The PDK used here is IHP SG13G2 with a modified .lib file: the timing, capacitance and power values were changed, while the .lef, .gds and wire RC files are unchanged. All results below are for the modified .lib, and differ from what the original PDK gives.

File: src/rtl/rst_sequencer_pkg.sv
// Shared types and defaults for the PLL-lock driven reset sequencer.
package rst_sequencer_pkg;

  localparam int DEF_STABLE_CYCLES = 1024;
  localparam int DEF_STAGE_GAP     = 16;

  typedef enum logic [2:0] {
    HOLD,
    WAIT_STABLE,
    REL_CORE,
    REL_PERIPH,
    RUN
  } seq_state_t;

  typedef struct packed {
    logic rst_core;
    logic rst_periph;
    logic ready;
  } seq_out_t;

  localparam seq_out_t SEQ_OUT_RST = '{rst_core: 1'b1, rst_periph: 1'b1, ready: 1'b0};

  function automatic int cnt_width(input int a, input int b);
    return $clog2((a > b) ? a : b) + 1;
  endfunction

  // Output levels owned by each state; evaluated on the next state so the
  // registered outputs move on the same edge as the state register.
  function automatic seq_out_t state_outputs(input seq_state_t s);
    seq_out_t o;
    o.rst_core   = !(s inside {REL_CORE, REL_PERIPH, RUN});
    o.rst_periph = !(s inside {REL_PERIPH, RUN});
    o.ready      = (s == RUN);
    return o;
  endfunction

endpackage

File: src/rtl/rst_sequencer_sync.sv
// Multi-flop synchronizer for a single asynchronous bit, async active-high clear.
module sync_bit #(
  parameter int DEPTH = 2
) (
  input  logic clk,
  input  logic clr,
  input  logic d,
  output logic q
);

  logic [DEPTH-1:0] ff;

  always_ff @(posedge clk or posedge clr) begin
    if (clr) ff <= '0;
    else     ff <= {ff[DEPTH-2:0], d};
  end

  assign q = ff[DEPTH-1];

endmodule

File: src/rtl/rst_sequencer.sv
// Reset sequencer: waits for a stable PLL lock, then releases core reset,
// peripheral reset and finally ready, with fixed latency. SYNC_STAGES >= 2.
module rst_sequencer
  import rst_sequencer_pkg::*;
#(
  parameter int STABLE_CYCLES = DEF_STABLE_CYCLES,
  parameter int STAGE_GAP     = DEF_STAGE_GAP,
  parameter int SYNC_STAGES   = 2
) (
  input  logic       clk,
  input  logic       rst,
  input  logic       locked,
  input  logic       sw_rst_req,
  output logic       rst_core,
  output logic       rst_periph,
  output logic       ready,
  output logic [7:0] lock_loss_cnt
);

  localparam int CNT_W = cnt_width(STABLE_CYCLES, STAGE_GAP);
  localparam logic [CNT_W-1:0] STABLE_LAST = CNT_W'(STABLE_CYCLES - 1);
  localparam logic [CNT_W-1:0] GAP_LAST    = CNT_W'(STAGE_GAP - 1);

  logic             lock_s;
  seq_state_t       state, state_n;
  logic [CNT_W-1:0] cnt, cnt_n;
  logic             loss_evt;
  seq_out_t         out_q;

  sync_bit #(.DEPTH(SYNC_STAGES)) u_lock_sync (
    .clk (clk),
    .clr (rst),
    .d   (locked),
    .q   (lock_s)
  );

  always_ff @(posedge clk or posedge rst) begin
    if (rst) begin
      state         <= HOLD;
      cnt           <= '0;
      out_q         <= SEQ_OUT_RST;
      lock_loss_cnt <= '0;
    end else begin
      state <= state_n;
      cnt   <= cnt_n;
      out_q <= state_outputs(state_n);
      if (loss_evt && lock_loss_cnt != 8'hFF) lock_loss_cnt <= lock_loss_cnt + 8'd1;
    end
  end

  // Lock loss outranks sw_rst_req everywhere; sw_rst_req only acts once released.
  always_comb begin
    state_n  = state;
    cnt_n    = cnt;
    loss_evt = 1'b0;
    case (state)
      HOLD: begin
        if (lock_s) begin
          state_n = WAIT_STABLE;
          cnt_n   = '0;
        end
      end
      WAIT_STABLE: begin
        if (!lock_s) begin
          state_n = HOLD;
          cnt_n   = '0;
        end else if (cnt == STABLE_LAST) begin
          state_n = REL_CORE;
          cnt_n   = '0;
        end else begin
          cnt_n = cnt + CNT_W'(1);
        end
      end
      REL_CORE: begin
        if (!lock_s) begin
          state_n = HOLD;
          cnt_n   = '0;
        end else if (sw_rst_req) begin
          state_n = WAIT_STABLE;
          cnt_n   = '0;
        end else if (cnt == GAP_LAST) begin
          state_n = REL_PERIPH;
          cnt_n   = '0;
        end else begin
          cnt_n = cnt + CNT_W'(1);
        end
      end
      REL_PERIPH: begin
        cnt_n = '0;
        if (!lock_s)         state_n = HOLD;
        else if (sw_rst_req) state_n = WAIT_STABLE;
        else                 state_n = RUN;
      end
      RUN: begin
        cnt_n = '0;
        if (!lock_s) begin
          state_n  = HOLD;
          loss_evt = 1'b1;
        end else if (sw_rst_req) begin
          state_n = WAIT_STABLE;
        end
      end
      default: begin
        state_n = HOLD;
        cnt_n   = '0;
      end
    endcase
  end

  assign rst_core   = out_q.rst_core;
  assign rst_periph = out_q.rst_periph;
  assign ready      = out_q.ready;

endmodule

File: config.mk
export PLATFORM = ihp-sg13g2
export DESIGN_NAME = rst_sequencer
export DESIGN_NICKNAME = d
export VERILOG_FILES = /design/src/rtl/rst_sequencer_pkg.sv /design/src/rtl/rst_sequencer_sync.sv /design/src/rtl/rst_sequencer.sv
export SDC_FILE = /design/constraint.sdc
export NUM_CORES = 1
export LEC_CHECK = 0
export BUFFER_PORTS_ARGS = -buffer_cell sg13g2_buf_2
export CAP_MARGIN = 20
export CORE_MARGIN = 35
export CORE_UTILIZATION = 35
export DETAILED_ROUTE_END_ITERATION = 7
export GPL_TIMING_DRIVEN = 0
export LIB_FILES = /design/modified/sg13g2_stdcell_typ_1p20V_25C.lib
export PLACE_DENSITY = 0.62
export REMOVE_ABC_BUFFERS = 1
export SLEW_MARGIN = 20
export SYNTH_ARGS = -nofsm -noshare
export SYNTH_HDL_FRONTEND = slang
export SYNTH_SLANG_ARGS = --single-unit
File: constraint.sdc
create_clock -name clk -period 0.8 [get_ports clk]
set_input_delay 0.08 -clock clk [delete_from_list [all_inputs] [get_ports clk]]
set_output_delay 0.08 -clock clk [all_outputs]
set_load 0.01 [all_outputs]
File: ihp-sg13g2_excerpts/config.mk
# Excerpt of ihp-sg13g2/config.mk
# The design's config.mk overrides what is set with ?=.
export DONT_USE_CELLS += \
sg13g2_lgcp_1 \
sg13g2_sighold \
sg13g2_slgcp_1 \
sg13g2_dfrbp_2
export IO_PLACER_V ?= Metal2
export IO_PLACER_H ?= Metal3
export CORE_MARGIN ?= 17.5
export PLACE_DENSITY ?= 0.65
export MIN_ROUTING_LAYER    ?= Metal2
export MAX_ROUTING_LAYER    ?= Metal5
File: ihp-sg13g2_excerpts/tech.lef
# Excerpt of ihp-sg13g2/lef/sg13g2_tech.lef
LAYER Metal2
  TYPE ROUTING ;
  DIRECTION VERTICAL ;
  PITCH 0.48 ;
  WIDTH 0.20 ;
END Metal2
LAYER Metal3
  TYPE ROUTING ;
  DIRECTION HORIZONTAL ;
  PITCH 0.42 ;
  WIDTH 0.20 ;
END Metal3
LAYER Metal4
  TYPE ROUTING ;
  DIRECTION VERTICAL ;
  PITCH 0.48 ;
  WIDTH 0.20 ;
END Metal4
LAYER Metal5
  TYPE ROUTING ;
  DIRECTION HORIZONTAL ;
  PITCH 0.42 ;
  WIDTH 0.20 ;
END Metal5
# Excerpt of ihp-sg13g2/lef/sg13g2_stdcell.lef
SITE CoreSite
  CLASS CORE ;
  SIZE 0.48 BY 3.78 ;
END CoreSite
File: ihp-sg13g2_excerpts/setRC.tcl
# Excerpt of ihp-sg13g2/setRC.tcl
# Resistance in kohm and capacitance in pF, per um of wire. Final timing uses extracted values instead.
set_layer_rc -layer Metal2 -resistance 2.53519E-03 -capacitance 1.69121E-04
set_layer_rc -layer Metal3 -resistance 1.54329E-03 -capacitance 1.82832E-04
set_layer_rc -layer Metal4 -resistance 6.31424E-04 -capacitance 1.66454E-04
set_layer_rc -layer Metal5 -resistance 6.84051E-04 -capacitance 8.57431E-05
set_wire_rc -signal -resistance 2.07259E-03 -capacitance 1.73072E-04
set_wire_rc -clock -resistance 2.48603E-03 -capacitance 1.44812E-04
File: ihp-sg13g2_excerpts/modified/cells.lib
/* modified .lib: these are not the original PDK's values */
/* An excerpt, not the whole library; the values are the modified ones that the flow read. Cells:
   for some kinds of gate, the type with the most total area after synthesis. Some cells of the
   worst setup path after synthesis are included. Delay tables are given for some arcs of that path,
   cut to the rows and columns near its slews and loads. Of an arc's conditions, only those that set
   its delay on the path are kept. Further tables are examples, with their first few index points
   only. Other cells, attributes and tables are omitted. */
/* /design/modified/sg13g2_stdcell_typ_1p20V_25C.lib (modified) */
library (sg13g2_stdcell_typ_1p20V_25C) {
  delay_model : table_lookup;
  capacitive_load_unit (1,pf);
  leakage_power_unit : "1pW";
  time_unit : "1ns";
  voltage_unit : "1V";
  nom_voltage : 1.2;
  power_lut_template (POWER_7x7ds1) {
    variable_1 : input_transition_time;
    variable_2 : total_output_net_capacitance;
  }
  lu_table_template (TIMING_DELAY_7x7ds1) {
    variable_1 : input_net_transition;
    variable_2 : total_output_net_capacitance;
  }
  power_lut_template (passive_POWER_7x1ds1) {
    variable_1 : input_transition_time;
  }
  cell (sg13g2_a21o_1) {
    area : 12.7008;
    pin (X) {
      direction : "output";
      function : "((A1*A2)+B1)";
      max_capacitance : 0.3;
      timing () {
        related_pin : "A2";
        timing_sense : positive_unate;
        timing_type : combinational;
        when : "!B1";
        cell_fall (TIMING_DELAY_7x7ds1) {
          index_1 ("0.0186, 0.0966");
          index_2 ("0.001, 0.0234, 0.039");
          values ( \
            "0.0965309, 0.158432, 0.193164", \
            "0.126532, 0.189064, 0.223738" \
          );
        }
      }
    }
    pin (A1) {
      direction : "input";
      capacitance : 0.0026904;
    }
    pin (A2) {
      direction : "input";
      capacitance : 0.00277927;
    }
    pin (B1) {
      direction : "input";
      capacitance : 0.00260531;
    }
  }
  cell (sg13g2_a21oi_1) {
    area : 9.072;
    cell_leakage_power : 52.6594;
    pin (Y) {
      direction : "output";
      function : "!((A1*A2)+B1)";
      max_capacitance : 0.3;
      internal_power () {
        related_pin : "B1";
        rise_power (POWER_7x7ds1) {
          index_1 ("0.0186, 0.0966, 0.174");
          index_2 ("0.001, 0.0234, 0.039");
          values ( \
            "0.00238116, 0.00285625, 0.00281243", \
            "0.00231805, 0.00259201, 0.00264301", \
            "0.00248156, 0.00251073, 0.00257391" \
          );
        }
      }
    }
    pin (A1) {
      direction : "input";
      capacitance : 0.00298378;
    }
    pin (A2) {
      direction : "input";
      capacitance : 0.003019;
    }
    pin (B1) {
      direction : "input";
      capacitance : 0.00284951;
    }
  }
  cell (sg13g2_and3_1) {
    area : 12.7008;
    pin (X) {
      direction : "output";
      function : "(A*B*C)";
      max_capacitance : 0.3;
      timing () {
        related_pin : "C";
        timing_sense : positive_unate;
        timing_type : combinational;
        cell_rise (TIMING_DELAY_7x7ds1) {
          index_1 ("0.0186, 0.0966");
          index_2 ("0.001, 0.0234");
          values ( \
            "0.0947287, 0.164058", \
            "0.12144, 0.19137" \
          );
        }
      }
    }
    pin (A) {
      direction : "input";
      capacitance : 0.00200322;
    }
    pin (B) {
      direction : "input";
      capacitance : 0.00198638;
    }
    pin (C) {
      direction : "input";
      capacitance : 0.00199276;
    }
  }
  cell (sg13g2_and4_1) {
    area : 14.5152;
    cell_leakage_power : 106.336;
    pin (X) {
      direction : "output";
      function : "(A*B*C*D)";
      max_capacitance : 0.3;
    }
    pin (A) {
      direction : "input";
      capacitance : 0.00187212;
    }
    pin (B) {
      direction : "input";
      capacitance : 0.00197167;
    }
    pin (C) {
      direction : "input";
      capacitance : 0.00196804;
    }
    pin (D) {
      direction : "input";
      capacitance : 0.00197433;
    }
  }
  cell (sg13g2_buf_8) {
    area : 23.5872;
    cell_leakage_power : 484.883;
    pin (X) {
      direction : "output";
      function : "A";
      max_capacitance : 2.4;
      timing () {
        related_pin : "A";
        timing_sense : positive_unate;
        timing_type : combinational;
        cell_rise (TIMING_DELAY_7x7ds1) {
          index_1 ("0.0186, 0.0966");
          index_2 ("0.001, 0.1872");
          values ( \
            "0.0469311, 0.108117", \
            "0.0786899, 0.140864" \
          );
        }
      }
    }
    pin (A) {
      direction : "input";
      capacitance : 0.00719526;
    }
  }
  cell (sg13g2_dfrbpq_1) {
    area : 48.9888;
    cell_leakage_power : 331.835;
    pin (Q) {
      direction : "output";
      function : "IQ";
      max_capacitance : 0.3;
      timing () {
        related_pin : "CLK";
        timing_sense : non_unate;
        timing_type : rising_edge;
        cell_rise (TIMING_DELAY_7x7ds1) {
          index_1 ("0.0186, 0.0966, 0.174");
          index_2 ("0.001, 0.0234");
          values ( \
            "0.115671, 0.163951", \
            "0.143473, 0.192179", \
            "0.162468, 0.211085" \
          );
        }
      }
    }
    pin (CLK) {
      direction : "input";
      capacitance : 0.00246502;
      internal_power () {
        rise_power (passive_POWER_7x1ds1) {
          index_1 ("0.0186, 0.0966, 0.174");
          values ( \
            "0.017233, 0.0166304, 0.0166716" \
          );
        }
      }
    }
    pin (D) {
      direction : "input";
      capacitance : 0.00126346;
    }
    pin (RESET_B) {
      direction : "input";
      capacitance : 0.00452713;
    }
    ff (IQ,IQN) {
      clear : "RESET_B'";
      clocked_on : "CLK";
      next_state : "D";
    }
  }
  cell (sg13g2_inv_1) {
    area : 5.4432;
    cell_leakage_power : 42.2121;
    pin (Y) {
      direction : "output";
      function : "!(A)";
      max_capacitance : 0.3;
      timing () {
        related_pin : "A";
        timing_sense : negative_unate;
        timing_type : combinational;
        cell_rise (TIMING_DELAY_7x7ds1) {
          index_1 ("0.0186, 0.0966, 0.174");
          index_2 ("0.001, 0.0234, 0.039");
          values ( \
            "0.013984, 0.0577299, 0.0871332", \
            "0.0270867, 0.0866177, 0.117193", \
            "0.0336323, 0.1095, 0.143641" \
          );
        }
      }
    }
    pin (A) {
      direction : "input";
      capacitance : 0.00298215;
    }
  }
  cell (sg13g2_mux2_1) {
    area : 18.144;
    cell_leakage_power : 162.584;
    pin (X) {
      direction : "output";
      function : "(!S*A0)+(S*A1)";
      max_capacitance : 0.3;
      timing () {
        related_pin : "A0";
        timing_sense : positive_unate;
        timing_type : combinational;
        cell_rise (TIMING_DELAY_7x7ds1) {
          index_1 ("0.0186, 0.0966");
          index_2 ("0.001, 0.0234, 0.039");
          values ( \
            "0.0590995, 0.111927, 0.145133", \
            "0.0856657, 0.138743, 0.172021" \
          );
        }
      }
    }
    pin (A0) {
      direction : "input";
      capacitance : 0.00286397;
    }
    pin (A1) {
      direction : "input";
      capacitance : 0.00297115;
    }
    pin (S) {
      direction : "input";
      capacitance : 0.00520182;
    }
  }
  cell (sg13g2_nand2_2) {
    area : 10.8864;
    pin (Y) {
      direction : "output";
      function : "!(A*B)";
      max_capacitance : 0.6;
      timing () {
        related_pin : "B";
        timing_sense : negative_unate;
        timing_type : combinational;
        cell_fall (TIMING_DELAY_7x7ds1) {
          index_1 ("0.0186, 0.0966");
          index_2 ("0.001, 0.0468, 0.078");
          values ( \
            "0.0201239, 0.079911, 0.119806", \
            "0.0344133, 0.102092, 0.142417" \
          );
        }
      }
    }
    pin (A) {
      direction : "input";
      capacitance : 0.00469696;
    }
    pin (B) {
      direction : "input";
      capacitance : 0.00479903;
    }
  }
  cell (sg13g2_nand2b_1) {
    area : 9.072;
    cell_leakage_power : 55.3057;
    pin (Y) {
      direction : "output";
      function : "!(!A_N*B)";
      max_capacitance : 0.3;
    }
    pin (A_N) {
      direction : "input";
      capacitance : 0.00188343;
    }
    pin (B) {
      direction : "input";
      capacitance : 0.00254131;
    }
  }
  cell (sg13g2_nor2_1) {
    area : 7.2576;
    cell_leakage_power : 60.5342;
    pin (Y) {
      direction : "output";
      function : "!(A+B)";
      max_capacitance : 0.3;
      timing () {
        related_pin : "A";
        timing_sense : negative_unate;
        timing_type : combinational;
        cell_rise (TIMING_DELAY_7x7ds1) {
          index_1 ("0.0186, 0.0966");
          index_2 ("0.001, 0.0234");
          values ( \
            "0.0260077, 0.107209", \
            "0.0406786, 0.126505" \
          );
        }
      }
    }
    pin (A) {
      direction : "input";
      capacitance : 0.00246295;
    }
    pin (B) {
      direction : "input";
      capacitance : 0.00236444;
    }
  }
  cell (sg13g2_o21ai_1) {
    area : 9.072;
    cell_leakage_power : 56.988;
    pin (Y) {
      direction : "output";
      function : "!((A1+A2)*B1)";
      max_capacitance : 0.3;
      timing () {
        related_pin : "A1";
        timing_sense : negative_unate;
        timing_type : combinational;
        cell_rise (TIMING_DELAY_7x7ds1) {
          index_1 ("0.0186, 0.0966");
          index_2 ("0.001, 0.0234, 0.039");
          values ( \
            "0.0521364, 0.174429, 0.258168", \
            "0.0743717, 0.199705, 0.283664" \
          );
        }
      }
      internal_power () {
        related_pin : "B1";
        rise_power (POWER_7x7ds1) {
          index_1 ("0.0186, 0.0966");
          index_2 ("0.001, 0.0234, 0.039");
          values ( \
            "0.00281361, 0.00366683, 0.00365417", \
            "0.00255881, 0.0032747, 0.00333945" \
          );
        }
      }
    }
    pin (A1) {
      direction : "input";
      capacitance : 0.00256238;
    }
    pin (A2) {
      direction : "input";
      capacitance : 0.00253886;
    }
    pin (B1) {
      direction : "input";
      capacitance : 0.00243932;
    }
  }
  cell (sg13g2_or2_1) {
    area : 9.072;
    cell_leakage_power : 71.2349;
    pin (X) {
      direction : "output";
      function : "(A+B)";
      max_capacitance : 0.3;
      timing () {
        related_pin : "A";
        timing_sense : positive_unate;
        timing_type : combinational;
        cell_rise (TIMING_DELAY_7x7ds1) {
          index_1 ("0.0186, 0.0966");
          index_2 ("0.001, 0.0234, 0.039");
          values ( \
            "0.054112, 0.117447, 0.159143", \
            "0.0897892, 0.153627, 0.195373" \
          );
        }
      }
    }
    pin (A) {
      direction : "input";
      capacitance : 0.001975;
    }
    pin (B) {
      direction : "input";
      capacitance : 0.0018377;
    }
  }
  cell (sg13g2_xor2_1) {
    area : 14.5152;
    cell_leakage_power : 158.943;
    pin (X) {
      direction : "output";
      function : "(A^B)";
      max_capacitance : 0.3;
      timing () {
        related_pin : "A";
        timing_sense : non_unate;
        timing_type : combinational;
        cell_rise (TIMING_DELAY_7x7ds1) {
          index_1 ("0.0186, 0.0966, 0.174");
          index_2 ("0.001, 0.0234, 0.039");
          values ( \
            "0.0575517, 0.186854, 0.275412", \
            "0.0855928, 0.219292, 0.308138", \
            "0.102753, 0.246597, 0.336188" \
          );
        }
      }
    }
    pin (A) {
      direction : "input";
      capacitance : 0.0053431;
    }
    pin (B) {
      direction : "input";
      capacitance : 0.00477612;
    }
  }
}
(results with the modified .lib)
### After elaboration in Yosys (flattened, before gate mapping)

Cells that the tools add are included.

| word-level totals | value |
|---|---|
| bits in registers | 27 |
| bits in latches | 0 |
| memory bits (writable) | 0 |
| ROM bits | 0 |
| memories kept | 0 |

| cells by class | value |
|---|---|
| $add $sub $neg | 2 |
| $mul | 0 |
| divide/modulo/power cells | 0 |
| order comparisons | 0 |
| equal/unequal tests | 11 |
| shift-type cells | 0 |
| mux-type cells | 20 |
| bitwise logic cells | 0 |
| reductions and logical operators | 6 |

Operators by type and width:

| operator | count |
|---|---|
| $mux 11 | 6 |
| $pmux 11 s3 | 1 |
| $mux 3 | 10 |
| $pmux 3 s5 | 1 |
| $eq 3x2->1 const B | 4 |
| $add 11x1->11 const B | 1 |
| $eq 11x10->1 const B | 1 |
| $eq 11x4->1 const B | 1 |
| $add 8x1->8 const B | 1 |
| $ne 8x8->1 const B | 1 |
| $eq 3x3->1 const B | 2 |
| $eq 3x1->1 const B | 1 |
| $logic_not 3->1 | 1 |
| $reduce_bool 3->1 | 1 |
| $logic_not 1->1 | 2 |
| $mux 1 | 2 |
| $ne 2x1->1 const B | 1 |
| $reduce_bool 2->1 | 1 |
| $logic_and 1x1->1 | 1 |

### Logic depth before layout (Yosys ltp)

| depth | value |
|---|---|
| depth after elaboration | 8 |
| gate-level depth with buffers | 6 |
| gate-level depth less buffers | 5 |

### Modules after synthesis

Synthesis repeated with hierarchy kept, for this count alone.

| unflattened totals | value |
|---|---|
| cells, all modules | 135 |
| area, all modules | 2,375.0 um^2 |

By module, submodules not included:

| module | times used | cells an instance | area each (um^2) |
|---|---|---|---|
| rst_sequencer | 1 | 132 | 2,269.8 |
| sync_bit | 1 | 3 | 105.2 |

### Worst setup path before layout

Ideal clock, no wire load.

| path | value |
|---|---|
| path type | register -> register |
| start | register cnt[0] |
| end | register cnt[7] |
| arrival time | 744 ps |
| data required time | 712 ps |
| slack | -32 ps |
| cell stages (with the launch flop) | 7 |
| cell sequence | dfrbpq_1 and4_1 buf_8 and3_1 nand2_2 a21o_1 a21o_1 |

| between the ends | value |
|---|---|
| cells in the longest elaborated chain, start to end | 5 |
| elaborated cells on any way between the ends | 9 |

Ends and longest elaborated chain:

| element | RTL line | text |
|---|---|---|
| start: declaration | rst_sequencer.sv:26 | `logic [CNT_W-1:0] cnt, cnt_n;` |
| start signal: assignment | rst_sequencer.sv:45 | `cnt <= cnt_n;` |
| $add 11x1->11 / $eq 11x4->1 (equally long branches) | rst_sequencer.sv:71, rst_sequencer.sv:85, rst_sequencer.sv:81 |  |
| $mux 11 | rst_sequencer.sv:81 | `end else if (cnt == GAP_LAST) begin` |
| $mux 11 | rst_sequencer.sv:78 | `end else if (sw_rst_req) begin` |
| $mux 11 | rst_sequencer.sv:75 | `if (!lock_s) begin` |
| $pmux 11 s3 (*) | rst_sequencer.sv:56 | `case (state)` |

Mark *: on every way between the ends. The rest lies on a longest branch, timed or not.
A chain may end at the register's enable or synchronous reset.

### Worst setup path in the final report

| path | value |
|---|---|
| start | register cnt[0] |
| end | register out_q (netlist bit rst_core) |

| between the ends | value |
|---|---|
| cells in the longest elaborated chain, start to end | 8 |
| elaborated cells on any way between the ends | 13 |

Ends and longest elaborated chain:

| element | RTL line | text |
|---|---|---|
| $eq 11x4->1 | rst_sequencer.sv:81 |  |
| $mux 3 | rst_sequencer.sv:81 |  |
| $mux 3 | rst_sequencer.sv:78 |  |
| $mux 3 | rst_sequencer.sv:75 |  |
| $pmux 3 s5 (*) | rst_sequencer.sv:56 |  |
| net state_n[1] | rst_sequencer.sv:25 | `seq_state_t state, state_n;` |
| $eq 3x2->1 / $eq 3x3->1 (equally long branches) | rst_sequencer_pkg.sv:31 | `o.rst_core = !(s inside {REL_CORE, REL_PERIPH, RUN});` |
| $reduce_bool 3->1 (*) | rst_sequencer_pkg.sv:31 |  |
| $logic_not 1->1 (*) | rst_sequencer_pkg.sv:31 |  |
| end signal: assignment | rst_sequencer.sv:46 | `out_q <= state_outputs(state_n);` |
| end: declaration | rst_sequencer.sv:28 | `seq_out_t out_q;` |

The timed path passes the listed nets; every way through them passes the cells marked *.

### The excerpt's cells in the synthesized netlist

Cells by type:

| cell | count | area (um^2) |
|---|---|---|
| dfrbpq_1 | 26 | 1,273.7 |
| o21ai_1 | 12 | 108.9 |
| a21oi_1 | 11 | 99.8 |
| nand2b_1 | 9 | 81.6 |
| mux2_1 | 4 | 72.6 |
| inv_1 | 12 | 65.3 |
| nor2_1 | 9 | 65.3 |
| a21o_1 | 5 | 63.5 |
| or2_1 | 4 | 36.3 |
| and4_1 | 2 | 29.0 |
| and3_1 | 2 | 25.4 |
| buf_8 | 1 | 23.6 |
| xor2_1 | 1 | 14.5 |
| nand2_2 | 1 | 10.9 |
| types not in the excerpt (11) | 45 | 411.8 |
| total | 144 | 2,382.3 |

### Cell delays on the worst setup path before layout

Ideal clock, no wire load.

| launch | value |
|---|---|
| path type | register -> register |
| clock arrival at the launching flip-flop | 0.0000 ns |

Arcs:

| cell | timing arc | edges | input slew (ns) | fanout | load capacitance (pF) | cell delay (ns) |
|---|---|---|---|---|---|---|
| dfrbpq_1 | CLK->Q | rise->rise | 0.0000 | 8 | 0.0205 | 0.1511 |
| and4_1 | D->X | rise->rise | 0.0682 | 1 | 0.0073 | 0.1664 |
| buf_8 | A->X | rise->rise | 0.0509 | 8 | 0.0195 | 0.0662 |
| and3_1 | C->X | rise->rise | 0.0208 | 3 | 0.0108 | 0.1257 |
| nand2_2 | B->Y | rise->fall | 0.0570 | 2 | 0.0050 | 0.0327 |
| a21o_1 | A2->X | fall->fall | 0.0200 | 1 | 0.0027 | 0.1019 |
| a21o_1 | A2->X | fall->fall | 0.0258 | 1 | 0.0013 | 0.1000 |

| end of the path | value |
|---|---|
| arrival time | 0.7440 ns |
| data required time | 0.7124 ns |
| slack | -0.0316 ns |

(results with the modified .lib)
==> run_results.csv <==
group,metric,value,unit
status,outcome,"complete, no violations",
layout,syn2layout_area_growth,19.1,%
global_routing,gr-total-overflow,0,
critical_path,crit_buf_inv,1,
synth,synth_top_cell_area_share,53.5,%
synth,synth.avg_cell_area,16.5,um2
sta,finClkSkew,0.00328,ns
sta,rsz0062_at_grt,"true",
die,dieWidth,153,um
critical_path,path_cells,"and4_2 -> buf_8 -> nand4_1 -> nand2b_2 -> o21ai_1 -> or2_1",
clocking,cts_tree,"done",
routing,drc_errors,0,
routing,drtPass1Iterations,4,
die,coreArea,0.00652,mm2
die,dieArea,0.0233,mm2
critical_path,critPathMaxFanout,6,
clocking,cts.path.max_buffers,2,
power_and_ir_drop,peakVddDrop,15.0,mV
min_path,min_path_type,"primary input to register",
synth,ys_types,25,
synth,syn-cell-area,0.00238,mm2
synth,yosysWarnings,1,
sta,fin_hold_ws,0.0729,ns
layout,nets,193,
critical_path,cpLargestDelayFamily,"simple AND/OR/NAND/NOR gates",
place,dp_cells,162,
layout,num_antenna_cells,0,
synth,synth_seq_cells,26,
synth,synthTopCellsByArea,"dfrbpq_1 53%, o21ai_1 4.6%, a21oi_1 4.2%, nand2b_1 3.4%, nand4_1 3.2%",
clocking,htreeDepth,2,
sta,period_minus_slack,0.791,ns
critical_path,crit_type,"register to register",
sta,tightest_slew,0.184,ns
power_and_ir_drop,p_leak,109,nW
place,port_buffers,14,
clocking,cts_buffers,5,
global_routing,grt_max_degree,9,
die,rows,21,
critical_path,cp_slowest_cell,"and4_2",
clocking,root_buffer,"buf_4",
critical_path,crit_path_start_kind,"register",
layout,drive_gt1_share,19.0,%
critical_path,cp_slowest_stage_delay,0.18,ns
clocking,path_clk_slew,0.04,ns
global_routing,grt_pass1_vias,1104,
sta,slew_violations,0,
routing,vias_per_cell,6.13,
sta,drv_fanout,0,
die,io_pins,15,
place,post-dp-hpwl,3130,um
synth,syn-instance-count,144,
synth,seq_area_frac_synth,53.5,%
synth,synth_top_flop_cell,"dfrbpq_1",
sta,min_period_over_period,98.9,%
routing,post_drt_wl_per_cell,23.8,um
critical_path,required,0.87,ns
routing,metal4WireLength,51,um
place,routabilityCongestion,0.483,
die,initial_core_util,36.6,%
routing,wl,4490,um
routing,wl_metal3,1760,um
sta,clock.fmax,1.26,GHz
critical_path,critPathCaptureType,"register",
routing,dr_total_vias,1159,
synth,synth.largest_area_cell,"dfrbpq_1",
run,drv_cap,0,
sta,setup_viol,0,
routing,drt_iter0_drc,60,
power_and_ir_drop,power_density,1320,mW/mm2
die,dieHeight,153,um
critical_path,cp_data_arrival_time,0.86,ns
sta,hold_violations,0,
layout,finalNonFillerCells,189,
routing,wirelength_metal2,2670,um
global_routing,antenna_found_initial,0,
routing,drt.antenna.violating_nets,0,
clocking,insertion_delay,0.16,ns
global_routing,grt_usage,2.43,%
global_routing,grt_pass1_wl,6690,um
clocking,clkSinkCount,26,
sta,slew_headroom,92.7,%
die,tapCellCount,0,
## cells in the final DEF (no fill, tap or decap), types with 8 or more instances in the layout
cell type,count
a21oi_1,10
buf_1,24
nor2_1,8
nand2_1,9
dfrbpq_1,20
buf_2,14
inv_1,14
nand2b_1,8
o21ai_1,12
## report_power, final
part           internal (mW)  switching [mW]  total, mW
logic                  0.118           0.103      0.221
clock network          0.389           0.266      0.655
registers               2.84          0.0392       2.88
total                   3.35           0.408       3.76
## flip-flops by register name, indices dropped and copies added, names as in the netlist
| name | flops |
|---|---|
| cnt | 11 |
| lock_loss_cnt | 8 |
| rst_core | 1 |
| rst_periph | 1 |
| state | 3 |
| u_lock_sync.ff | 2 |
## timing repair
item | 4_1_cts | 5_1_grt
hold buffers | 1 | 0
setup endpoints to repair | 13 | 14
endpoints found under the hold margin | 1 | 0
pin swaps | 4 | 8
resized for setup | 7 | 12
setup buffers | 1 | 18
gates cloned | 0 | 0
## cells in the mapped netlist, drive strengths merged (2+ instances only)
master / n
dfrbpq: 26
nand3: 5
buf: 4
nand2b: 9
nand4: 7
nor4: 2
and2: 2
o21ai: 12
a21oi: 11
or2: 4
nor3: 7
nor2b: 7
inv: 12
mux2: 4
nor2: 9
nand2: 10
a21o: 5
and4: 2
and3: 2
## path summary, 6_finish.rpt
check,from,to,slack (ns),cells past startpoint
worst min-delay path,sw_rst_req,state[2]$_DFF_PP0_,0.07,3
worst max-delay path,cnt[0]$_DFFE_PP0P_,rst_core$_DFF_PP1_,0.009,6
min in group asynchronous,rst,u_lock_sync.ff[0]$_DFF_PP0_,0.27,4
worst max register to register,cnt[0]$_DFFE_PP0P_,rst_core$_DFF_PP1_,0.009,6
max in group asynchronous,rst,cnt[0]$_DFFE_PP0P_,0.41,4
worst min register to register,u_lock_sync.ff[0]$_DFF_PP0_,u_lock_sync.ff[1]$_DFF_PP0_,0.15,0
## per-layer routing
| metal | share of wire, % | track usage (%) | vias up |
|---|---|---|---|
| Metal1 | - | - | 611 |
| Metal2 | 60 | 6.23 | 532 |
| Metal3 | 39 | 3.76 | 16 |
| Metal4 | 1.1 | 0 | 0 |
| Metal5 | 0 | 0 | - |
## per-stage QoR
step                setup TNS (ns)  cell area (um2)  power, mW  setup WS [ns]  util [%]
floorplan                  -0.0325             2340       2.99        -0.0325         -
global placement            -0.495             2460       3.03         -0.111      37.8
detailed placement          -0.609             2520       3.06         -0.139      38.7
CTS                        -0.0139             2660       3.72        -0.0139      40.8
global route               -0.0802             2840       3.83        -0.0413      43.6
finish                           0             2840       3.76        0.00902      43.6
## worst reg2reg max path: cells and delay by family, from the launching register on
family	cells	stage delay [ns]
AOI/OAI and AO/OA	1	0.08
buffers and inverters	1	0.07
DFF	1	0.15
and+or+nand+nor	4	0.41
## layout make-up
| cell class | count | area [um2] |
|---|---|---|
| clock buffers | 5 | 72.6 |
| flip-flops and latches | 26 | 1280 |
| inverters | 12 | 65.3 |
| fillers | 422 | 3680 |
| clock inverters | 2 | 10.9 |
| repair buffers | 42 | 370 |
| multi-input cells | 102 | 1030 |
## cells by family (layout without fill, tap and decap cells)
group / after synthesis / after routing / share of synthesized area [%]
and+or+nand+nor: 68 / 68 / 26.4
AOI/OAI and AO/OA: 29 / 29 / 11.9
DFF: 26 / 26 / 53.5
buffers and inverters: 16 / 61 / 4.65
muxes: 4 / 4 / 3.05
xor gates and xnor gates: 1 / 1 / 0.609
Power figures use the tool's default switching activity.
